`src/rtl/cal_core_sched.sv`:
```
// cal_core_sched: fetches one H/y row and its alpha columns per run step,
// streams them to the detector core and collects one beta result per row.
//
// Ports:
//   clk, rst_n            clock, async active-low reset
//   start                 run request (IDLE only)
//   h_mem_addr            H/y memory row address (= row_cnt)
//   h_mem_data/y_mem_data H row / y word, 1-cycle read latency
//   alpha_mem_addr/_data  alpha column address / data, 1-cycle latency
//   H_row,y,*_tvalid      row load to the core
//   alpha_u_col*          alpha column stream to the core
//   beta, beta_tvalid     result from the core
//   beta_out*             result tagged with its row index
//   busy, done,
//   timeout_err           status
module cal_core_sched #(
    parameter int J       = 4,
    parameter int I       = 8,
    parameter int A       = 4,
    parameter int TIMEOUT = 1023
) (
    input  logic                  clk,
    input  logic                  rst_n,
    input  logic                  start,
    output logic [$clog2(I)-1:0]  h_mem_addr,
    input  logic [J*64-1:0]       h_mem_data,
    input  logic [127:0]          y_mem_data,
    output logic [$clog2(I*A)-1:0] alpha_mem_addr,
    input  logic [J*8-1:0]        alpha_mem_data,
    output logic [J*64-1:0]       H_row,
    output logic                  H_row_tvalid,
    output logic [127:0]          y,
    output logic                  y_tvalid,
    output logic [J*8-1:0]        alpha_u_col,
    output logic                  alpha_u_col_tvalid,
    output logic                  alpha_u_col_tlast,
    input  logic [A*8-1:0]        beta,
    input  logic                  beta_tvalid,
    output logic [A*8-1:0]        beta_out,
    output logic                  beta_out_tvalid,
    output logic [$clog2(I)-1:0]  beta_out_idx,
    output logic                  busy,
    output logic                  done,
    output logic                  timeout_err
);

    localparam int RW = $clog2(I);
    localparam int AW = $clog2(I*A);
    localparam int CW = $clog2(A+1);
    localparam int TW = $clog2(TIMEOUT+1);

    typedef enum logic [2:0] {
        S_IDLE,
        S_RD_HY,
        S_LOAD_HY,
        S_STREAM,
        S_WAIT_BETA,
        S_FIN
    } state_t;

    state_t          r_state;
    logic [RW-1:0]   r_row_cnt;
    logic [CW-1:0]   r_col_cnt;
    logic [TW-1:0]   r_wait_cnt;
    logic            r_rd_vld;
    logic            r_rd_last;
    logic [J*64-1:0] r_h_row;
    logic [127:0]    r_y;
    logic            r_hy_vld;
    logic [J*8-1:0]  r_alpha;
    logic            r_alpha_vld;
    logic            r_alpha_last;
    logic [A*8-1:0]  r_beta;
    logic            r_beta_vld;
    logic [RW-1:0]   r_beta_idx;
    logic            r_busy;
    logic            r_done;
    logic            r_tmo;

    logic            w_issue;
    logic            w_issue_last;
    logic [AW-1:0]   w_alpha_addr;

    // Column reads are issued while col_cnt < A; STREAM then lingers
    // until the last registered beat has been presented to the core.
    assign w_issue      = (r_state == S_STREAM) && (r_col_cnt < CW'(A));
    assign w_issue_last = w_issue && (r_col_cnt == CW'(A-1));
    assign w_alpha_addr = AW'(r_row_cnt) * AW'(A) + AW'(r_col_cnt);

    assign h_mem_addr     = r_row_cnt;
    assign alpha_mem_addr = w_issue ? w_alpha_addr : '0;

    assign H_row              = r_h_row;
    assign H_row_tvalid       = r_hy_vld;
    assign y                  = r_y;
    assign y_tvalid           = r_hy_vld;
    assign alpha_u_col        = r_alpha;
    assign alpha_u_col_tvalid = r_alpha_vld;
    assign alpha_u_col_tlast  = r_alpha_last;
    assign beta_out           = r_beta;
    assign beta_out_tvalid    = r_beta_vld;
    assign beta_out_idx       = r_beta_idx;
    assign busy               = r_busy;
    assign done               = r_done;
    assign timeout_err        = r_tmo;

    always_ff @(posedge clk or negedge rst_n) begin
        if (!rst_n) begin
            r_state      <= S_IDLE;
            r_row_cnt    <= '0;
            r_col_cnt    <= '0;
            r_wait_cnt   <= '0;
            r_rd_vld     <= 1'b0;
            r_rd_last    <= 1'b0;
            r_h_row      <= '0;
            r_y          <= '0;
            r_hy_vld     <= 1'b0;
            r_alpha      <= '0;
            r_alpha_vld  <= 1'b0;
            r_alpha_last <= 1'b0;
            r_beta       <= '0;
            r_beta_vld   <= 1'b0;
            r_beta_idx   <= '0;
            r_busy       <= 1'b0;
            r_done       <= 1'b0;
            r_tmo        <= 1'b0;
        end else begin
            // single-cycle pulses default low
            r_hy_vld   <= 1'b0;
            r_beta_vld <= 1'b0;
            r_done     <= 1'b0;

            // alpha read pipeline: address cycle -> data cycle -> beat
            r_rd_vld     <= w_issue;
            r_rd_last    <= w_issue_last;
            r_alpha_vld  <= r_rd_vld;
            r_alpha_last <= r_rd_last;
            if (r_rd_vld) begin
                r_alpha <= alpha_mem_data;
            end

            unique case (r_state)
                S_IDLE: begin
                    if (start) begin
                        r_row_cnt <= '0;
                        r_tmo     <= 1'b0;
                        r_busy    <= 1'b1;
                        r_state   <= S_RD_HY;
                    end
                end
                S_RD_HY: begin
                    r_state <= S_LOAD_HY;
                end
                S_LOAD_HY: begin
                    r_h_row   <= h_mem_data;
                    r_y       <= y_mem_data;
                    r_hy_vld  <= 1'b1;
                    r_col_cnt <= '0;
                    r_state   <= S_STREAM;
                end
                S_STREAM: begin
                    if (w_issue) begin
                        r_col_cnt <= r_col_cnt + CW'(1);
                    end
                    if (r_alpha_vld && r_alpha_last) begin
                        r_wait_cnt <= '0;
                        r_state    <= S_WAIT_BETA;
                    end
                end
                S_WAIT_BETA: begin
                    // a beta arriving on the timeout cycle still wins
                    if (beta_tvalid) begin
                        r_beta     <= beta;
                        r_beta_vld <= 1'b1;
                        r_beta_idx <= r_row_cnt;
                        if (r_row_cnt == RW'(I-1)) begin
                            r_done  <= 1'b1;
                            r_state <= S_FIN;
                        end else begin
                            r_row_cnt <= r_row_cnt + RW'(1);
                            r_state   <= S_RD_HY;
                        end
                    end else if (r_wait_cnt == TW'(TIMEOUT)) begin
                        r_tmo   <= 1'b1;
                        r_busy  <= 1'b0;
                        r_state <= S_IDLE;
                    end else begin
                        r_wait_cnt <= r_wait_cnt + TW'(1);
                    end
                end
                S_FIN: begin
                    r_busy  <= 1'b0;
                    r_state <= S_IDLE;
                end
                default: begin
                    r_busy  <= 1'b0;
                    r_state <= S_IDLE;
                end
            endcase
        end
    end

endmodule

```
`config.mk`:
```
export PLATFORM = asap7
export DESIGN_NAME = cal_core_sched
export DESIGN_NICKNAME = d
export VERILOG_FILES = /design/src/rtl/cal_core_sched.sv
export SDC_FILE = /design/constraint.sdc
export NUM_CORES = 1
export LEC_CHECK = 0
export BUFFER_PORTS_ARGS = -buffer_cell BUFx4_ASAP7_75t_R
export CAP_MARGIN = 20
export CORE_AREA = 2 2 29.2 29.4
export CORNER = BC
export CTS_BUF_LIST = BUFx8_ASAP7_75t_R
export CTS_CLUSTER_DIAMETER = 40
export CTS_CLUSTER_SIZE = 14
export DETAILED_ROUTE_END_ITERATION = 6
export DIE_AREA = 0 0 31.2 31.4
export PLACE_DENSITY = 0.75
export REMOVE_ABC_BUFFERS = 1
export SYNTH_ARGS = -nofsm -noshare
export SYNTH_HDL_FRONTEND = slang
export SYNTH_SLANG_ARGS = --single-unit
```
`constraint.sdc`:
```
# times in ps, capacitances in fF
create_clock -name clk -period 520 [get_ports clk]
set_input_delay 78 -clock clk [delete_from_list [all_inputs] [get_ports clk]]
set_output_delay 78 -clock clk [all_outputs]
set_load 2 [all_outputs]
```
# --- Word level (Yosys, flattened, before mapping) ---
# Index checks and enable logic that the tools add are counted.
word_totals:
  ff_bits: 479
  input_bits: 452
  out_inout_bits: 467
  elab_cells: 86
classes:
  n_addsub: 4
  n_lt_le_gt_ge: 1
  eq_ne: 16
  muxes: 31
  n_bitwise: 1
  n_reduce_logical: 15
ops:
  columns: ["op", "n"]
  rows:
  - ["10-bit 2-to-1 mux", 3]
  - ["3-bit 2-to-1 mux", 9]
  - ["10-bit case mux with 2 select lines", 1]
  - ["4-bit AND reduction", 4]
  - ["3-bit case mux with 5 select lines", 1]
  - ["2-bit != test (second input constant)", 7]
  - ["1-bit 2-to-1 mux", 12]
  - ["3-bit case mux with 2 select lines", 2]
  - ["10-bit by 1-bit adder with 10-bit output (second input constant)", 1]
  - ["10-bit == test (second input constant)", 1]
  - ["3-bit by 2-bit == test with 1-bit output (second input constant)", 3]
  - ["3-bit by 1-bit adder with 3-bit output (second input constant)", 2]
  - ["3-bit == test (second input constant)", 2]
  - ["2-bit nonzero test", 3]
  - ["5-bit by 3-bit adder with 5-bit output", 1]
  - ["5-bit 2-to-1 mux", 1]
  - ["2-bit AND reduction", 2]
  - ["3-bit by 1-bit == test with 1-bit output (second input constant)", 1]
  - ["1-bit logical AND", 3]
  - ["3-bit zero test", 1]
  - ["3-bit less-than comparator (second input constant)", 1]
  - ["3-bit != test (second input constant)", 1]
  - ["1-bit case mux with 3 select lines", 1]
  - ["3-bit AND reduction", 1]
  - ["4 further kinds", 4]

# --- Logic depth before layout (Yosys ltp) ---
logic_depth:
  word_depth: 4
  mapped_depth: 9

# --- Least setup slack after synthesis ---
# OpenSTA, ideal clock, no wires.
synth_path:
  kind: "flip-flop to output port"
  startpoint: "reg r_state[2]"
  endpoint: "out alpha_mem_addr[1]"
  t_arrival_ps: 142.7
  required_ps: 442.0
  setup_slack_ps: 299.3
  path_stages_with_launch: 6
  cell_sequence: "DFFASRHQNx1 INVx1 BUFx2 OR3x1 BUFx2 NOR2x1"
synth_between:
  elab_chain_len: 3
synth_rtl:
  columns: ["item", "line_no", "rtl"]
  rows:
  - ["start, declared", "61", "state_t r_state;"]
  - ["start signal, assigned", "109", "r_state <= S_IDLE;"]
  - ["start signal, assigned", "148", "r_state <= S_RD_HY;"]
  - ["start signal, assigned", "152", "r_state <= S_LOAD_HY;"]
  - ["3-bit by 2-bit == test with 1-bit output", "86", "assign w_issue = (r_state == S_STREAM) && (r_col_cnt < CW'(A));"]
  - ["1-bit logical AND", "86", null]
  - ["5-bit 2-to-1 mux", "91", "assign alpha_mem_addr = w_issue ? w_alpha_addr : '0;"]
  - ["end, declared", "28", "output logic [$clog2(I*A)-1:0] alpha_mem_addr,"]
# No other way between the ends.

# --- Worst setup path in the final report ---
layout_path:
  startpoint: "reg r_state[2]"
  endpoint: "reg r_y[19], in the netlist y[19]"
layout_between:
  elab_chain_len: 1
layout_rtl:
  columns: ["item", "line_no", "rtl"]
  rows:
  - ["3-bit by 2-bit == test with 1-bit output", "142", "unique case (r_state)"]
  - ["end signal, assigned", "156", "r_y <= y_mem_data;"]
  - ["end, declared", "68", "logic [127:0] r_y;"]
# No other way between the ends.
# A chain may end at the register's enable or synchronous reset.

==> impl_metrics.yaml <==
outcome:
  status: "finished with violations"
  violations: "max-slew violations"
placement:
  place_ws_ps: 128
  hpwl_microns: 7750
  dp_cells: 3624
  postPlaceCellArea_sq_um: 417
  globalplace.congestion: 0.619
  io_buffers: 918
detailed_routing:
  drt-initial-drc-count: 562
  wire_per_inst_microns: 2.68
  first_pass_iters: 5
  routed_wl_microns: 9830
  routed-wl-m3_microns: 3830
  m4WireLength_microns: 1750
  drc: 0
  postRouteAntennaNets: 0
  vias: 23385
  routedLengthm2_microns: 2950
  drt-vias-per-instance: 6.38
clock_tree:
  postCtsSetupBuffers: 0
  numCtsBuffers: 40
  cts_hold_buf: 0
  cts_num_sinks: 479
  cts_root_buffer: "BUFx8"
  clkSlewWorstSetupHoldPaths_ps: 15
  cts.htree.levels: 2
  clk_latency_ps: 67
  cts.repair.resized: 0
  ctsLongestPathBuffers: 3
  cts_tree: "done"
setup_path:
  start_kind: "flop"
  reg2reg_depth: 4
  cp-end-kind: "flop"
  worstSetupPathType: "flop to flop"
  cp_max_fo: 151
  crit_arrival_ps: 488
  cp.required_ps: 580
floorplanning:
  initial_core_util_pct: 41.5
  fp.dieArea_sq_um: 980
  core_area_sq_um: 732
  dieHeight_microns: 31.4
  boundaryPins: 919
  die_w_microns: 31.2
  rows: 100
sta:
  setup_viol: 0
  period_share_pct: 82.4
  post-route-min-period_ps: 428
  fmax_ghz: 2.33
  fin_setup_tns_ps: 0
  setup_slack_ps: 91.6
  slew_violations: 110
  rsz0062_at_grt: "no"
  tightest_slew_ps: 416
  relSlewSlack_pct: -29.9
  hold_violations: 0
  fin_skew_ps: 4.99
global_route:
  grt_use_total_pct: 11.6
  grt_max_degree: 152
  grt_overflow: 0
  grt_first_pass_wirelength_microns: 13900
  grt_pass1_vias: 21461
final_layout:
  fill_cells: 3834
  diodes: 0
  drive_gt1_share_pct: 43.8
  fin_util_pct: 58.1
  fin_area_sq_um: 425
  nets: 3867
  syn2layout_area_growth_pct: 40.0
  instances_no_fill: 3668
synth:
  syn_area_per_cell_sq_um: 0.147
  yosys_warnings: 1
  yosysSeqAreaShare_pct: 59.8
  synth_top_flop_cell: "DFFASRHQNx1"
  synth-seq-cells: 479
  yosysUniqueCellTypes: 39
  async_flop_share_pct: 100
  syn_area_sq_um: 304
  synth_cells: 2067
flow_run:
  max_cap_violations: 0
pwr:
  ir_drop_v: 0.00910
  p_leak_nw: 209
  powerDensity_mw_per_mm2: 17800
min_path:
  hold_path.class: "input port to async pin"
cells by family (layout without fill, tap and decap cells):
logic type      after synthesis  after routing  share of synthesized area (%)
compound gates              489            489                           15.0
xor+xnor                      1              1                         0.0528
buf+inv                     590           1462                           10.4
flops                       479            479                           59.8
other cells                   1            479                         0.0144
simple gates                507            507                           14.7
state kept, by name (all words and copies together) (netlist names), 3 cells and up:
signal        count
beta_out         32
H_row           256
r_state           3
h_mem_addr        3
y               128
r_col_cnt         3
alpha_u_col      32
r_wait_cnt       10
beta_out_idx      3
cells in the mapped netlist, types with 2 or more instances:
cell type	count	share of area, %
BUFx2	62	1.5
AND3x1	7	0.20
BUFx6f	5	0.24
OAI22x1	2	0.096
AOI21x1	4	0.15
OA31x2	7	0.50
AO31x2	5	0.38
NAND2x1	6	0.17
INVx1	479	6.9
OR2x2	4	0.12
OAI21x1	4	0.15
BUFx3	4	0.12
OR4x1	6	0.20
BUFx4f	35	1.3
DFFASRHQNx1	479	60
AO21x2	26	0.87
AO221x2	2	0.11
OA21x2	4	0.13
OR5x1	3	0.12
OR3x1	6	0.17
AO21x1	428	12
AND2x2	456	13
OA211x2	3	0.12
NOR2x1	13	0.37
BUFx12f	3	0.26
worst paths after layout:
check	start	endpoint	slack, ps
min in group clk	alpha_mem_data[28]	alpha_u_col[28]$_DFFE_PN0P_	26
max in group asynchronous	rst_n	y[73]$_DFFE_PN0P_	260
hold / removal	rst_n	H_row[9]$_DFFE_PN0P_	13
setup reg to reg	r_state[2]$_DFFE_PN0P_	y[19]$_DFFE_PN0P_	92
hold reg to reg	r_rd_last$_DFF_PN0_	alpha_u_col_tlast$_DFF_PN0_	31
setup / recovery	r_state[2]$_DFFE_PN0P_	y[19]$_DFFE_PN0P_	92
worst max-delay path, stage by stage (launching register included):
cell and delay, ps:
DFFASRHQNx1 78, INVx1 48, OR3x4 64, BUFx6f 48, AO21x1 49
cell type report:
cell class	instances	area, sq um	area share, %
clock buffers	42	7.35	1.73
well taps	251	7.32	1.72
repair buffers	937	95.8	22.5
clock inverters	2	0.408	0.0960
multi-input cells	997	90.6	21.3
flip-flops and latches	479	182	42.7
tie cells	479	21.0	4.93
inverters	481	21.1	4.97
stage by stage:
step           hold WS [ps]  total power, W
3_5_place_dp           31.6         0.00679
5_1_grt                8.96         0.00783
3_3_place_gp           31.1         0.00677
6_report               12.9         0.00757
4_1_cts                20.2         0.00761
2_1_floorplan          30.8         0.00486
routing by layer:
metal	share of wire [%]	GRT usage [%]	vias to the layer above
M1	-	-	8385
M2	30	22.0	12348
M3	39	19.0	1943
M4	18	8.78	687
M5	13	8.76	20
M6	0.020	0	2
M7	0	0	-
where the power goes:
part           internal, W  switching (W)  leakage, nW
logic              0.00222        0.00194          148
registers          0.00235       0.000243         54.7
clock network     0.000369       0.000448         6.60
total              0.00494        0.00263          209
placed cells by master, fill, tap and decap left out, types with 2 or more instances in the layout:
cell type | netlist | routed
NAND2x1 | 6 | 6
AO21x2 | 26 | 26
BUFx4 | 0 | 917
OA211x2 | 3 | 3
AOI21x1 | 4 | 4
INVx1 | 479 | 479
OR3x1 | 6 | 5
TIEHIx1 | 1 | 479
AND2x2 | 456 | 456
OA21x2 | 4 | 4
BUFx8 | 0 | 42
DFFASRHQNx1 | 479 | 479
OR5x1 | 3 | 3
OA31x2 | 7 | 7
OR4x1 | 6 | 6
AND3x1 | 7 | 7
AO221x2 | 2 | 2
BUFx3 | 4 | 13
OAI21x1 | 4 | 4
NOR2x1 | 13 | 13
BUFx6f | 5 | 6
AO21x1 | 428 | 428
AO31x2 | 5 | 5
OAI22x1 | 2 | 2
OR2x2 | 4 | 4
Note: power is estimated with default switching activity, not from simulation.
